--- src/rtl/hann_frame_ctrl_if.sv ---
// Signal bundle between the Hann frame sequencer and its sample source, coefficient ROM and sink.
// master = environment side, slave = sequencer side.
interface hann_frame_ctrl_if #(
    parameter int DW = 12,
    parameter int CW = 12,
    parameter int IW = 6
);
    logic          start;
    logic          abort;
    logic [DW-1:0] s_data;
    logic          s_valid;
    logic          s_ready;
    logic [IW-1:0] coef_idx;
    logic [CW-1:0] coef;
    logic [DW-1:0] m_data;
    logic          m_valid;
    logic          m_ready;
    logic          m_sop;
    logic          m_eop;
    logic          busy;
    logic          done;
    logic [7:0]    frame_cnt;

    modport master (
        output start, abort, s_data, s_valid, coef, m_ready,
        input  s_ready, coef_idx, m_data, m_valid, m_sop, m_eop, busy, done, frame_cnt
    );

    modport slave (
        input  start, abort, s_data, s_valid, coef, m_ready,
        output s_ready, coef_idx, m_data, m_valid, m_sop, m_eop, busy, done, frame_cnt
    );
endinterface

--- src/rtl/hann_frame_ctrl.sv ---
// Windows one N-sample frame per start: sample x coef(k), Q11 round, 1-cycle latency to m_valid.
// Backpressure: a stalled output (m_valid && !m_ready) drops s_ready; k and coef_idx hold.
module hann_frame_ctrl #(
    parameter int N  = 32,
    parameter int DW = 12,
    parameter int CW = 12,
    parameter int IW = 6
) (
    input  logic             clk,
    input  logic             rst,
    hann_frame_ctrl_if.slave bus
);
    localparam int            PW     = DW + CW + 1;
    localparam int            FRAC   = CW - 1;
    localparam logic [IW-1:0] K_LAST = IW'(N - 1);
    localparam logic [PW-1:0] BIAS   = PW'(1) << (FRAC - 1);

    typedef enum logic [1:0] {IDLE, PRIME, RUN, DRAIN} state_t;

    state_t        state, state_nxt;
    logic [IW-1:0] k;
    logic          ready;
    logic          acc;
    logic          fin;
    logic          m_valid_q;
    logic          m_sop_q;
    logic          m_eop_q;
    logic [DW-1:0] m_data_q;
    logic [7:0]    frame_cnt_q;
    logic [PW-1:0] prod;
    logic [PW-1:0] prod_rnd;

    always_ff @(posedge clk or posedge rst) begin
        if (rst) state <= IDLE;
        else     state <= state_nxt;
    end

    always_comb begin
        state_nxt = state;
        ready     = 1'b0;
        fin       = 1'b0;
        case (state)
            IDLE:  if (bus.start) state_nxt = PRIME;
            PRIME: state_nxt = RUN;
            RUN: begin
                ready = !m_valid_q || bus.m_ready;
                if (bus.s_valid && ready && (k == K_LAST)) state_nxt = DRAIN;
            end
            DRAIN: begin
                if (m_valid_q && bus.m_ready) begin
                    fin       = 1'b1;
                    state_nxt = IDLE;
                end
            end
            default: state_nxt = IDLE;
        endcase
        // abort wins over everything, including a start in IDLE
        if (bus.abort) begin
            state_nxt = IDLE;
            ready     = 1'b0;
            fin       = 1'b0;
        end
    end

    assign acc = bus.s_valid && ready;

    // k is already 0 whenever the FSM sits in IDLE, so start needs no explicit clear
    always_ff @(posedge clk or posedge rst) begin
        if (rst)                   k <= '0;
        else if (bus.abort || fin) k <= '0;
        else if (acc)              k <= k + 1'b1;
    end

    // Look one index ahead on accept so the registered ROM delivers coef(k) every RUN cycle
    assign bus.coef_idx = acc ? k + 1'b1 : k;

    assign prod     = {{(PW-DW){bus.s_data[DW-1]}}, bus.s_data} * {{(PW-CW){1'b0}}, bus.coef};
    assign prod_rnd = prod + BIAS;

    always_ff @(posedge clk or posedge rst) begin
        if (rst) begin
            m_valid_q <= 1'b0;
            m_sop_q   <= 1'b0;
            m_eop_q   <= 1'b0;
            m_data_q  <= '0;
        end else if (bus.abort) begin
            m_valid_q <= 1'b0;
        end else if (acc) begin
            m_valid_q <= 1'b1;
            m_sop_q   <= (k == '0);
            m_eop_q   <= (k == K_LAST);
            m_data_q  <= DW'(prod_rnd >> FRAC);
        end else if (bus.m_ready) begin
            m_valid_q <= 1'b0;
        end
    end

    always_ff @(posedge clk or posedge rst) begin
        if (rst)      frame_cnt_q <= '0;
        else if (fin) frame_cnt_q <= frame_cnt_q + 8'd1;
    end

    assign bus.s_ready   = ready;
    assign bus.m_valid   = m_valid_q;
    assign bus.m_sop     = m_sop_q;
    assign bus.m_eop     = m_eop_q;
    assign bus.m_data    = m_data_q;
    assign bus.busy      = (state != IDLE);
    assign bus.done      = fin;
    assign bus.frame_cnt = frame_cnt_q;
endmodule

--- src/flat_wrapper.sv ---
// flat-port wrapper written by rule: the top's interface ports become plain ports
module hann_frame_ctrl_flat 
#(
    parameter int N  = 32,
    parameter int DW = 12,
    parameter int CW = 12,
    parameter int IW = 6
)
  (clk, rst, bus_start, bus_abort, bus_s_data, bus_s_valid, bus_coef, bus_m_ready, bus_s_ready, bus_coef_idx, bus_m_data, bus_m_valid, bus_m_sop, bus_m_eop, bus_busy, bus_done, bus_frame_cnt);
  hann_frame_ctrl_if #(.DW(DW), .CW(CW), .IW(IW)) bus_i ();
  input  logic clk;
  input  logic rst;
  input wire logic [$bits(bus_i.start)-1:0] bus_start;
  input wire logic [$bits(bus_i.abort)-1:0] bus_abort;
  input wire logic [$bits(bus_i.s_data)-1:0] bus_s_data;
  input wire logic [$bits(bus_i.s_valid)-1:0] bus_s_valid;
  input wire logic [$bits(bus_i.coef)-1:0] bus_coef;
  input wire logic [$bits(bus_i.m_ready)-1:0] bus_m_ready;
  output wire logic [$bits(bus_i.s_ready)-1:0] bus_s_ready;
  output wire logic [$bits(bus_i.coef_idx)-1:0] bus_coef_idx;
  output wire logic [$bits(bus_i.m_data)-1:0] bus_m_data;
  output wire logic [$bits(bus_i.m_valid)-1:0] bus_m_valid;
  output wire logic [$bits(bus_i.m_sop)-1:0] bus_m_sop;
  output wire logic [$bits(bus_i.m_eop)-1:0] bus_m_eop;
  output wire logic [$bits(bus_i.busy)-1:0] bus_busy;
  output wire logic [$bits(bus_i.done)-1:0] bus_done;
  output wire logic [$bits(bus_i.frame_cnt)-1:0] bus_frame_cnt;
  assign bus_i.start = bus_start;
  assign bus_i.abort = bus_abort;
  assign bus_i.s_data = bus_s_data;
  assign bus_i.s_valid = bus_s_valid;
  assign bus_i.coef = bus_coef;
  assign bus_i.m_ready = bus_m_ready;
  assign bus_s_ready = bus_i.s_ready;
  assign bus_coef_idx = bus_i.coef_idx;
  assign bus_m_data = bus_i.m_data;
  assign bus_m_valid = bus_i.m_valid;
  assign bus_m_sop = bus_i.m_sop;
  assign bus_m_eop = bus_i.m_eop;
  assign bus_busy = bus_i.busy;
  assign bus_done = bus_i.done;
  assign bus_frame_cnt = bus_i.frame_cnt;
  hann_frame_ctrl #(.N(N), .DW(DW), .CW(CW), .IW(IW)) u_core (.clk(clk), .rst(rst), .bus(bus_i));
endmodule
--- config.mk ---
export PLATFORM = ihp-sg13g2
export DESIGN_NAME = hann_frame_ctrl_flat
export DESIGN_NICKNAME = d
export VERILOG_FILES = /design/src/rtl/hann_frame_ctrl_if.sv /design/src/rtl/hann_frame_ctrl.sv /design/src/flat_wrapper.sv
export SDC_FILE = /design/constraint.sdc
export NUM_CORES = 1
export LEC_CHECK = 0
export BUFFER_PORTS_ARGS = -buffer_cell sg13g2_buf_2
export CAP_MARGIN = 20
export CORE_ASPECT_RATIO = 0.8
export CORE_MARGIN = 18
export CORE_UTILIZATION = 30
export CTS_CLUSTER_SIZE = 6
export DETAILED_ROUTE_END_ITERATION = 7
export PLACE_DENSITY = 0.5
export SLEW_MARGIN = 20
export SYNTH_ARGS = -nofsm -noshare
export SYNTH_HDL_FRONTEND = slang
export SYNTH_SLANG_ARGS = --single-unit
--- constraint.sdc ---
create_clock -name clk -period 4.75 [get_ports clk]
set_clock_uncertainty 0.1 [all_clocks]
set_input_delay 0.475 -clock clk [delete_from_list [all_inputs] [get_ports clk]]
set_output_delay 0.475 -clock clk [all_outputs]
set_load 0.005 [all_outputs]
# Word level (Yosys, flattened, before mapping)
# Index checks and enable logic that the tools add are counted.
[classes]
addsub = 3
multipliers = 1
eq_ne = 7
mux = 15
bitwise = 1
n_reduce_logical = 13
[op_table]
columns = ["op", "count"]
rows = [
  ["23-bit by 11-bit adder with 23-bit output, second input constant", 1],
  ["12-bit by 13-bit multiplier with 23-bit output", 1],
  ["6-bit two-way mux", 2],
  ["8-bit by 1-bit adder with 8-bit output, second input constant", 1],
  ["1-bit two-way mux", 8],
  ["2-bit two-way mux", 4],
  ["2-bit case mux with 4 select lines", 1],
  ["6-bit by 1-bit adder with 6-bit output, second input constant", 1],
  ["6-bit by 5-bit == test with 1-bit output, second input constant", 1],
  ["6-bit logical NOT", 1],
  ["3-bit by 2-bit inequality test with 1-bit output, second input constant", 2],
  ["2-bit == test, second input constant", 2],
  ["1-bit logical AND", 4],
  ["3-bit inequality test, second input constant", 1],
  ["3-bit AND reduction", 1],
  ["3-bit nonzero test", 1],
  ["2-bit by 1-bit == test with 1-bit output, second input constant", 1],
  ["2-bit logical NOT", 1],
  ["1-bit logical OR", 2],
  ["2-bit AND reduction", 1],
  ["2-bit nonzero test", 1],
  ["1-bit logical NOT", 1],
  ["1-bit inverter", 1],
]
[word_totals]
reg_bits = 31
word_cells = 47

# Longest topological paths before layout
# Gate-level depths: netlist (run 1).
[depth]
depth_word = 7
mapped_depth = 24
depth_no_buf = 20

# Worst setup path before layout (run 1)
# OpenSTA, ideal clock, no wires.
[synth_timing]
kind = "input port to flip-flop"
start = "input port bus_coef[1]"
end = "register u_core.m_data_q[10], in the netlist u_core.bus.m_data[10]"
setup_time_ns = 0.126
arrival_ns = 3.293
required_time_ns = 4.524
setup_slack_ns = 1.231
stages = 21
n_path_buf = 2
cell_sequence = "buf_8 -> buf_4 -> nand4_1 -> xor2_1 -> xnor2_1 -> xnor2_1 -> xnor2_1 -> xnor2_1 -> or2_1 -> a221oi_1 -> a221oi_1 -> a221oi_1 -> a221oi_1 -> a221oi_1 -> o21ai_1 -> o21ai_1 -> a22oi_1 -> a21o_1 -> a21oi_2 -> xor2_1 -> o21ai_1"
[synth_between]
elab_chain_cells = 2
[synth_lines]
columns = ["item", "line", "rtl"]
rows = [
  ["start, declared", "flat_wrapper.sv:17", "input wire logic [$bits(bus_i.coef)-1:0] bus_coef;"],
  ["12-bit by 13-bit multiplier with 23-bit output", "hann_frame_ctrl.sv:77", "assign prod = {{(PW-DW){bus.s_data[DW-1]}}, bus.s_data} * {{(PW-CW){1'b0}}, bus.coef};"],
  ["23-bit by 11-bit adder with 23-bit output", "hann_frame_ctrl.sv:78", "assign prod_rnd = prod + BIAS;"],
  ["end signal, assigned", "hann_frame_ctrl.sv:92", "m_data_q <= DW'(prod_rnd >> FRAC);"],
  ["end, declared", "hann_frame_ctrl.sv:28", "logic [DW-1:0] m_data_q;"],
]
# No other way between the ends.
# A chain may end at the register's enable or synchronous reset.

# Final worst setup path (run 1)
[layout_timing]
start = "input port bus_s_data[3]"
end = "register u_core.m_data_q[10], in the netlist u_core.bus.m_data[10]"
[layout_between]
elab_chain_cells = 2
[layout_lines]
columns = ["item", "line", "rtl"]
rows = [
  ["start, declared", "flat_wrapper.sv:15", "input wire logic [$bits(bus_i.s_data)-1:0] bus_s_data;"],
  ["12-bit by 13-bit multiplier with 23-bit output", "hann_frame_ctrl.sv:77", ""],
  ["23-bit by 11-bit adder with 23-bit output", "hann_frame_ctrl.sv:78", ""],
]
# No other way between the ends.

==> results of run 1 <==
==> tightest hold or removal path, delay by kind of cell (launching register included) <==
| family | cells | cell delay (ns) |
|---|---|---|
| AOI/OAI and AO/OA | 1 | 0.04 |
| DFF | 1 | 0.17 |
| and+or+nand+nor | 1 | 0.03 |
==> sequential cells by signal (all words and copies together) (netlist names) <==
name,flops
u_core.bus.m_sop,1
u_core.bus.m_eop,1
u_core.bus.m_valid,1
u_core.bus.m_data,12
u_core.state,2
u_core.k,6
u_core.bus.frame_cnt,8
==> report_power, final <==
part	switching, uW	internal (uW)
sequential	17.0	422
combinational	962	674
clock	71.7	139
==> kinds of logic after synthesis <==
| kind of cell | count (synthesis) | synth area share |
|---|---|---|
| simple gates | 508 | 0.3250 |
| xor+xnor | 237 | 0.2655 |
| compound gates | 259 | 0.2008 |
| flops | 31 | 0.1172 |
| mux | 12 | 0.01681 |
| buf+inv | 96 | 0.07465 |
==> path summary, 6_finish.rpt <==
path | slack (ns) | to | start | cells past startpoint
max in group asynchronous | 3.51 | u_core.bus.m_data[11] | rst | 4
min reg2reg | 0.18 | u_core.bus.m_data[2] | u_core.bus.m_data[2] | 2
min | 0.18 | u_core.bus.m_data[2] | u_core.bus.m_data[2] | 2
max | 0.62 | u_core.bus.m_data[10] | bus_s_data[3] | 23
min in group asynchronous | 0.55 | u_core.bus.m_eop | rst | 2
max reg2reg | 3.24 | u_core.bus.frame_cnt[7] | u_core.state[1] | 7
==> cell type report <==
| cell class | instances | area share |
|---|---|---|
| Clock buffer | 9 | 0.01583 |
| Clock inverter | 1 | 0.0004060 |
| Inverter | 28 | 0.01137 |
| Multi-Input combinational cell | 1016 | 0.7810 |
| Sequential cell | 31 | 0.1133 |
| Timing Repair Buffer | 128 | 0.07809 |
==> routing by layer <==
layer,up-vias,share of wire
Metal5,-,0
Metal4,0,0.0099
Metal3,63,0.54
Metal2,3321,0.45
Metal1,3958,-
==> synthesized netlist by cell type (5+ instances only) <==
cell type  count  area [sq um]
buf_1         34         246.8
nor2_1        71         515.3
or2_1         35         317.5
nand2_1      225          1633
buf_4          9         130.6
nand3_1       21         190.5
a221oi_1      16         232.2
mux2_1        12         217.7
a21oi_1       59         535.2
and3_1         6         76.20
o21ai_1      126          1143
nor3_1        11         99.79
inv_1         28         152.4
nand4_1       25         272.2
dfrbpq_1      31          1519
buf_8          7         165.1
xor2_1        60         870.9
xnor2_1      177          2569
buf_2         15         136.1
nand2b_1      33         299.4
and2_1        34         308.4
nor2b_1       27         244.9
a22oi_1       26         282.1
a21o_1        31         393.7
nand3b_1       5         63.50
==> metrics by stage <==
step	instances	util	total power [uW]	hold WS, ns
6_report	1213	0.3187	2288	0.1795
5_1_grt	1213	0.3187	2511	0.1951
4_1_cts	1213	0.3187	2301	0.1779
3_5_place_dp	1203	0.3135	2083	0.1704
3_3_place_gp	1203	0.3135	2071	0.1712
2_1_floorplan	1143	-	1740	0.1681
==> metrics.md, run 1 <==
| Metric | Value |
|---|---|
| Netlist cell types | 34 |
| Die area | about 60000 sq um |
| Routed WL | 27790 microns |
| Multi-input logic area | 10470 sq um |
| P_leak | 1.829 uW |
| Clk buf depth | 2 |
| Commonest non-fill, non-tap cell in the layout | nand2_1 |
| Fraction of the yosys area taken by sequential cells | 0.1172 |
| DR WL Metal4 | 275 microns |
| Vias per std cell | about 6.1 |
| Tap cell instance count | 0 |
| Max-slew violation count | 0 |
| Commonest non-fill, non-tap cells in the layout | nand2_1 (225), xnor2_1 (177), o21ai_1 (126) |
| CTS buffer count | 9 |
| Port bufs | 61 |
| Routability-driven placement congestion ratio | roughly 0.51 |
| Max-fanout violation count | 0 |
| RSZ-0062 raised after global routing | no |
| Horiz. Die Dim | about 270 microns |
| Final-report setup violation count | 0 |
| Startpoint Class | input port |
| GR Util Metal2 | 0.1251 |
| Ys flop type | dfrbpq_1 |
| Element type at the critical path end | register |
| Critical Path Most Common Cell | o21ai_1 |
| Setup TNS | 0 ns |
| Initial core utilization | 0.3080 |
| Clock sinks | 31 |
| Synth Instances | approximately 1.1k |
| Post-CTS sizing | 0 |
| Period utilisation layout | 0.8695 |
| Least-Margin Pin Slew | between 0.3 and 0.4 ns |
| Crit-path max cell delay | ~0.30 ns |
| DP Wirelength | around 24000 microns |
| WL/cell | roughly 23 microns |
| Ys Warns | 1 |
| # hold bufs at CTS | 0 |
| Drt initial violations | approximately 250 |
| Reg area | roughly 1500 sq um |
| H-tree depth | 3 |
| Pre-CTS setup slack | between 0.4 and 0.5 ns |
| Fin nets | ~1.2k |
| Antenna violations before repair | 0 |
| Post-layout min period | 4.130 ns |
| CP delay by family, top | compound AO/OA/AOI/OAI gates |
| # IOs | 62 |
| Drt first pass iters | 4 |
| Fin. Hold Viols | 0 |
| Crit-path max FO | 7 |
| Critical Path AT | roughly 4.1 ns |
| Rel. slew slack | 0.8417 |
| Vias in the first global route | roughly 7.6k |
| Worst vdd ir | between 10 and 15 mV |
| Clk slew on worst S/H paths | 0.02 ns |
| Total gr overflow | 0 |
| Min-delay worst type | register to register |
| Via count | ~7.3k |
| Gr busiest metal | Metal2 |
| Status | completed |
| Synth Area per Inst | roughly 11 sq um |
| Mapped Area | ~13000 sq um |
| ANT cells | 0 |
| Synth-to-Final Area Change | 3.473% |
| Synthesized flop and latch total | 31 |
| Core ar. | approximately 42000 sq um |
| Placed cell areas | roughly 13000 sq um |
| Die Y-Extent | about 220 microns |
| Gr usage total | 0.06128 |
| Total of max-cap violations | 0 |
| Top achievable clock speed | ~240 MHz |
| First-pass GRT wire length | ~45000 microns |
| Layout cell share with drive strength beyond 1 | 0.06595 |
| Postcts setup bufs | 0 |
| Grt Metal4 use | 0 |
| Wire length on Metal2 | between 10000 and 15000 microns |
| Worst-Skew Late Latency | about 0.16 ns |
| PnR worst setup slack | roughly 0.62 ns |
| Fillers | 2919 |
| WP data required | between 4 and 5 ns |
| Crit path buf inv count | 3 |
| Post-synth net total | around 1.2k |
| Finished Cell Area | between 10000 and 15000 sq um |
| Critical Setup Path Class | input port to register |
| Slowest stage cell on the critical path | o21ai_1 |
| Cell Chain, Critical Path | buf_2 -> buf_1 -> nand2_1 -> o21ai_1 -> buf_1 -> nor2_1 -> mux2_1 -> o21ai_1 -> and4_1 -> nor3_1 -> nor3_1 -> o21ai_1 -> a221oi_1 -> o21ai_1 -> a221oi_1 -> a221oi_1 -> o21ai_1 -> o21ai_1 -> a22oi_1 -> a21o_1 -> a21oi_2 -> xor2_1 -> o21ai_1 |
| Pwr Density | roughly 170 nW/um^2 |
| Root Driver | buf_8 |
| Num rows | 48 |
| Post-route DRC | 0 |
| Metal3 routed WL | around 15000 microns |
| CTS tree | done |
| Antenna-violating nets left | 0 |
| Grt Metal3 use | 0.1198 |
| Largest net degree at the start of global routing | 9 |
No activity file was read; power rests on OpenSTA's default activity.
==> run 2, diff against run 1 <==
--- a/config.mk
+++ b/config.mk
@@ -13,6 +13,7 @@
 export CTS_CLUSTER_SIZE = 6
 export DETAILED_ROUTE_END_ITERATION = 7
 export PLACE_DENSITY = 0.5
+export RECOVER_POWER = 100
 export SLEW_MARGIN = 20
 export SYNTH_ARGS = -nofsm -noshare
 export SYNTH_HDL_FRONTEND = slang
==> run 2 against run 1 <==
Compared with the run above: count of clock-buffer cells in the layout did not move; core utilization fell by 0.16 points; global-route usage did not move; critical path depth did not move; power fell by 0.68%; largest power group unchanged.
==> metrics.md, run 2 (synthesized netlist as in run 1, its figures left out) <==
| Metric | Value |
|---|---|
| Commonest non-fill, non-tap cell in the layout | nand2_1 |
| Routed WL | 27720 microns (-0.26%) |
| Setup TNS | 0 ns (unchanged) |
| Sequential Power Share | 0.193 (about the same) |
| Sw frac | 0.4603 (+0.001012) |
| Combinational share of power | 0.714 (about the same) |
| Routability-driven placement congestion ratio | 0.5123 (unchanged) |
| Critical Setup Path Class | input port to register |
| Num rows | 48 (unchanged) |
| Tap cell instance count | 0 (unchanged) |
| P_sw | 1046 uW (-0.46%) |
| Vias per std cell | 6.063 (+0.16%) |
| Worst Hold End | u_core.bus.frame_cnt[7] |
| Horiz. Die Dim | 268.4 microns (unchanged) |
| # hold bufs at CTS | 0 (unchanged) |
| Worst-Skew Late Latency | 0.16 ns (about the same) |
| Rel. slew slack | 0.8417 (about the same) |
| CP delay by family, top | compound AO/OA/AOI/OAI gates |
| Clock sinks | 31 (unchanged) |
| Antenna-violating nets left | 0 (unchanged) |
| Cell Chain, Critical Path | buf_1 -> buf_1 -> nand2_1 -> o21ai_1 -> buf_1 -> nor2_1 -> mux2_1 -> o21ai_1 -> and4_1 -> nor3_1 -> nor3_1 -> o21ai_1 -> a221oi_1 -> o21ai_1 -> a221oi_1 -> a221oi_1 -> o21ai_1 -> o21ai_1 -> a22oi_1 -> a21o_1 -> a21oi_1 -> xor2_1 -> o21ai_1 |
| Hold path startpoint | u_core.bus.frame_cnt[7] |
| Total of max-cap violations | 0 (unchanged) |
| Pwr Density | 170.4 nW/um^2 (-0.18%) |
| Postcts setup bufs | 0 (unchanged) |
| ANT cells | 0 (unchanged) |
| R2R setup slack | 3.25 ns (about the same) |
| Clock network power share | 0.093 (about the same) |
| PnR worst setup slack | 0.5626 ns (-0.05733 ns) |
| Pre-CTS setup slack | 0.4668 ns (unchanged) |
| Clk buf depth | 2 (unchanged) |
| Critical Path Most Common Cell | o21ai_1 |
| DP Wirelength | 23870 microns (unchanged) |
| Max-fanout violation count | 0 (unchanged) |
| Startpoint Class | input port |
| CTS tree | done |
| Die area | 59540 sq um (unchanged) |
| Slowest stage cell on the critical path | o21ai_1 |
| WL/cell | 22.85 microns (-0.26%) |
| First-pass GRT wire length | 44580 microns (unchanged) |
| Metal3 routed WL | 14890 microns (-0.47%) |
| CTS buffer count | 9 (unchanged) |
| P_int | 1225 uW (-0.86%) |
| Post-CTS sizing | 0 (unchanged) |
| Port bufs | 61 (unchanged) |
| Crit-path max cell delay | 0.30 ns (about the same) |
| WP data required | 4.69 ns (about the same) |
| # IOs | 62 (unchanged) |
| DR WL Metal4 | 345 microns (+25%) |
| Clk slew on worst S/H paths | 0.02 ns (about the same) |
| Fin nets | 1244 (unchanged) |
| Reg2reg end | u_core.bus.frame_cnt[7] |
| FF-to-FF path depth | 7 (unchanged) |
| Largest net degree at the start of global routing | 9 (unchanged) |
| Root Driver | buf_8 |
| Post-route DRC | 0 (unchanged) |
| Drt first pass iters | 4 (unchanged) |
| Status | completed |
| Gr usage total | 0.06128 (unchanged) |
| Critical Path AT | 4.12 ns (+0.05 ns) |
| Element type at the critical path end | register |
| Crit path buf inv count | 3 (unchanged) |
| Post-layout min period | 4.187 ns (+0.05733 ns) |
| Antenna violations before repair | 0 (unchanged) |
| Die Y-Extent | 221.9 microns (unchanged) |
| Vias in the first global route | 7572 (unchanged) |
| R2R Path Start | u_core.state[1] |
| Commonest non-fill, non-tap cells in the layout | nand2_1 (225), xnor2_1 (177), o21ai_1 (126) |
| Via count | 7354 (+0.16%) |
| Core ar. | 42070 sq um (unchanged) |
| Wire length on Metal2 | 12470 microns (-0.64%) |
| H-tree depth | 3 (unchanged) |
| Hold Crit Depth | 1 (-1) |
| RSZ-0062 raised after global routing | no |
| Max reg flops | 12 (unchanged) |
| Min-delay worst type | register to register |
| Total gr overflow | 0 (unchanged) |
| P_leak | 1.828 uW (about the same) |
| Max-slew violation count | 0 (unchanged) |
| Synth-to-Final Area Change | 2.955% |
| Initial core utilization | 0.3080 (unchanged) |
| Fin. Hold Viols | 0 (unchanged) |
| Period utilisation layout | 0.8816 (+0.01207) |
| Crit-path max FO | 7 (unchanged) |
| Drt initial violations | 260 (+6.1%) |
| Final-report setup violation count | 0 (unchanged) |
| Top achievable clock speed | 238.8 MHz (-1.4%) |
| Worst vdd ir | 10.47 mV (about the same) |
| Least-Margin Pin Slew | 0.3969 ns (-0.000005245 ns) |
| Layout cell share with drive strength beyond 1 | 0.03710 (-0.02885) |
run 2: changes by cell type in the layout (fill, tap and decap cells not counted):
| cell | previous run | this run |
|---|---|---|
| a21oi_1 | 59 | 60 |
| buf_2 | 65 | 31 |
| buf_1 | 63 | 97 |
| a21oi_2 | 1 | 0 |
run 2: worst max-delay path by stage:
stage / end / slack, ns / depth (start not counted) / from
after global placement: u_core.bus.m_data[10] / 0.51 / 23 / bus_coef[3]
after floorplan: u_core.bus.m_data[10] / 1.23 / 21 / bus_coef[1]
after detailed placement: u_core.bus.m_data[10] / 0.47 / 23 / bus_s_data[3]
final: u_core.bus.m_data[10] / 0.56 / 23 / bus_s_data[3]
after CTS: u_core.bus.m_data[10] / 0.64 / 23 / bus_s_data[3]
after global routing: u_core.bus.m_data[9] / 0.11 / 23 / bus_s_data[3]
run 2: metal layers:
layer | share of wire | vias up | global-route usage
Metal1 | - | 3956 | -
Metal2 | 0.45 | 3320 | 0.1251
Metal4 | 0.012 | 2 | 0
Metal5 | 0.00025 | - | 0
Metal3 | 0.54 | 76 | 0.1198
run 2: metrics by stage:
step / power (uW) / area [sq um] / std cells / hold slack (ns) / util
6_report: 2273 / 13340 / 1213 / 0.1763 / 0.3171
3_3_place_gp: 2071 / 13190 / 1203 / 0.1712 / 0.3135
2_1_floorplan: 1740 / 12960 / 1143 / 0.1681 / -
5_1_grt: 2498 / 13340 / 1213 / 0.1944 / 0.3171
4_1_cts: 2301 / 13410 / 1213 / 0.1779 / 0.3187
3_5_place_dp: 2083 / 13190 / 1203 / 0.1704 / 0.3135
run 2: cell type report:
cell class | count | area (sq um)
Clock buffer | 9 | 212.3
Clock inverter | 1 | 5.443
Fill cell | 2933 | 28730
Inverter | 28 | 152.4
Multi-Input combinational cell | 1016 | 10470
Sequential cell | 31 | 1519
Timing Repair Buffer | 128 | 985.2
run 2: power groups by stage:
stage	registers [uW]	logic, uW	clock network (uW)
floorplan	439	1300	0
global route	442	1830	226
finish	438	1620	212
CTS	440	1640	216
detailed placement	443	1640	0
global placement	443	1630	0
==> run 3, diff against run 2 <==
==> constraint.sdc (replaced) <==
create_clock -name clk -period 5.1 [get_ports clk]
set_clock_uncertainty 0.1 [all_clocks]
set_input_delay 0.51 -clock clk [delete_from_list [all_inputs] [get_ports clk]]
set_output_delay 0.51 -clock clk [all_outputs]
set_load 0.005 [all_outputs]
==> run 3 against run 2 <==
Compared with the run above: non-clock buffer count stayed put; critical path depth unchanged; via count shrank 1.5%; critical endpoint unchanged.
==> metrics.md, run 3 (synthesized netlist as in run 1, its figures left out) <==
| Metric | Value |
|---|---|
| Status | completed |
| Post-layout min period | roughly 4.3 ns |
| Total of max-cap violations | 0 (unchanged) |
| Max-slew violation count | 0 (unchanged) |
| Clk slew on worst S/H paths | 0.02 ns (about the same) |
| Commonest non-fill, non-tap cell in the layout | nand2_1 |
| Setup TNS | 0 ns (unchanged) |
| PnR worst setup slack | 0.7901 ns (+0.2275 ns) |
| Fin. Hold Viols | 0 (unchanged) |
| Startpoint Class | input port |
| Reg area | 1519 sq um (unchanged) |
| Drt first pass iters | 4 (unchanged) |
| Crit-path max cell delay | 0.27 ns (-0.03 ns) |
| P_leak | 1.819 uW (-0.51%) |
| Reg2reg end | u_core.bus.frame_cnt[7] |
| Antenna violations before repair | 0 (unchanged) |
| Root Driver | buf_8 |
| Vias in the first global route | 7396 (-2.3%) |
| Clock sinks | 31 (unchanged) |
| Num rows | 48 (unchanged) |
| First-pass GRT wire length | 43470 microns (-2.5%) |
| Max reg flops | 12 (unchanged) |
| Worst Hold End | u_core.bus.frame_cnt[7] |
| RSZ-0062 raised after global routing | no |
| Port bufs | 61 (unchanged) |
| Min-delay worst type | register to register |
| Worst-Skew Late Latency | 0.16 ns (about the same) |
| Tap cell instance count | 0 (unchanged) |
| Critical Path AT | 4.25 ns (+0.13 ns) |
| FF-to-FF path depth | 7 (unchanged) |
| Slowest stage cell on the critical path | nand4_1 |
| Worst vdd ir | 4.178 mV (-60%) |
| Antenna-violating nets left | 0 (unchanged) |
| Fillers | 2978 (+1.5%) |
| Routability-driven placement congestion ratio | 0.5043 (-1.6%) |
| Fin nets | 1244 (unchanged) |
| Core ar. | 42070 sq um (unchanged) |
| Crit path buf inv count | 3 (unchanged) |
| Hold Crit Depth | 1 (unchanged) |
| Pwr Density | 159.0 nW/um^2 (-6.7%) |
| WP data required | 5.04 ns (+0.35 ns) |
| Post-CTS sizing | 0 (unchanged) |
| Hold path startpoint | u_core.bus.frame_cnt[7] |
| WL/cell | 22.52 microns (-1.4%) |
| Final-report setup violation count | 0 (unchanged) |
| Via count | 7241 (-1.5%) |
| # IOs | 62 (unchanged) |
| ANT cells | 0 (unchanged) |
| DP Wirelength | 23520 microns (-1.5%) |
| Die Y-Extent | 221.9 microns (unchanged) |
| Drt initial violations | 355 (+37%) |
| R2R Path Start | u_core.state[1] |
| Die area | 59540 sq um (unchanged) |
| Gr usage total | 0.05943 (-0.001852) |
| R2R setup slack | 3.58 ns (+0.33 ns) |
| CTS buffer count | 9 (unchanged) |
| Layout cell share with drive strength beyond 1 | 0.03462 (-0.002473) |
| Crit-path max FO | 7 (unchanged) |
| # hold bufs at CTS | 0 (unchanged) |
| Horiz. Die Dim | 268.4 microns (unchanged) |
| Cell Chain, Critical Path | buf_1 -> buf_1 -> buf_1 -> nand4_1 -> o21ai_1 -> nand2_1 -> mux2_1 -> nand3b_1 -> nand2_1 -> nand4_1 -> or2_1 -> a221oi_1 -> a221oi_1 -> a221oi_1 -> a221oi_1 -> a221oi_1 -> o21ai_1 -> o21ai_1 -> a22oi_1 -> a21o_1 -> a21oi_1 -> xor2_1 -> o21ai_1 |
| Least-Margin Pin Slew | 0.3840 ns (-0.01283 ns) |
| H-tree depth | 3 (unchanged) |
| Commonest non-fill, non-tap cells in the layout | nand2_1 (225), xnor2_1 (177), o21ai_1 (126) |
| Total gr overflow | 0 (unchanged) |
| CTS tree | done |
| Vias per std cell | 5.969 (-1.5%) |
| Element type at the critical path end | register |
| Multi-input logic area | 10470 sq um (unchanged) |
| Largest net degree at the start of global routing | 9 (unchanged) |
| Rel. slew slack | 0.8468 (+0.005119) |
| Synth-to-Final Area Change | 2.913% (about the same) |
| Clk buf depth | 2 (unchanged) |
| Critical Setup Path Class | input port to register |
| Critical Path Most Common Cell | a221oi_1 |
| Pre-CTS setup slack | 0.7129 ns (+0.2461 ns) |
| Max-fanout violation count | 0 (unchanged) |
| Postcts setup bufs | 0 (unchanged) |
| Routed WL | 27320 microns (-1.4%) |
| Top achievable clock speed | between 200 and 250 MHz |
| Initial core utilization | 0.3080 (unchanged) |
| Period utilisation layout | 0.8451 |
| CP delay by family, top | compound AO/OA/AOI/OAI gates |
| Post-route DRC | 0 (unchanged) |
-- run 3: cell types whose count changed in the layout (fill, tap and decap cells not counted) --
cell	before	now
buf_1	97	100
buf_2	31	28
-- run 3: layout make-up --
type	count	share of cell area
Clock buffer	9	0.01592
Clock inverter	1	0.0004082
Inverter	28	0.01143
Multi-Input combinational cell	1016	0.7849
Sequential cell	31	0.1139
Timing Repair Buffer	128	0.07348
-- run 3: worst register-to-register path: stages, from the launching register on --
cell	delay [ns]
dfrbpq_1	0.23
nand4_1	0.18
nor2_1	0.20
and3_1	0.19
and2_1	0.11
and2_1	0.13
nand4_1	0.14
xnor2_1	0.11
-- run 3: how the worst max path moves through the flow --
stage	start	depth (start not counted)	to	slack [ns]
2_1_floorplan	bus_coef[1]	21	u_core.bus.m_data[10]	1.55
3_3_place_gp	bus_coef[2]	23	u_core.bus.m_data[10]	0.79
3_5_place_dp	bus_coef[3]	23	u_core.bus.m_data[10]	0.71
4_1_cts	bus_coef[3]	23	u_core.bus.m_data[10]	0.88
5_1_grt	bus_coef[2]	23	u_core.bus.m_data[10]	0.37
6_report	bus_coef[2]	23	u_core.bus.m_data[10]	0.79
-- run 3: per-layer routing --
metal | wire length (microns) | vias up | GRT usage
Metal1 | - | 3960 | -
Metal4 | 157 | 2 | 0
Metal5 | 14 | - | 0
Metal2 | 12660 | 3230 | 0.1228
Metal3 | 14490 | 49 | 0.1151
-- run 3: power breakdown --
part           internal [uW]  total (uW)  switching (uW)
clock network            130         199            67.4
logic                    618        1510             896
registers                393         408            14.6
total                   1140        2120             978
-- run 3: metrics by stage --
step           utilization  area (sq um)  power, uW  hold WS, ns  instances
2_1_floorplan            -         12960       1621       0.1681       1143
5_1_grt             0.3170         13330       2333       0.1829       1213
3_5_place_dp        0.3134         13180       1946       0.1717       1203
4_1_cts             0.3186         13400       2148       0.1808       1213
6_report            0.3170         13330       2120       0.1754       1213
3_3_place_gp        0.3134         13180       1935       0.1705       1203
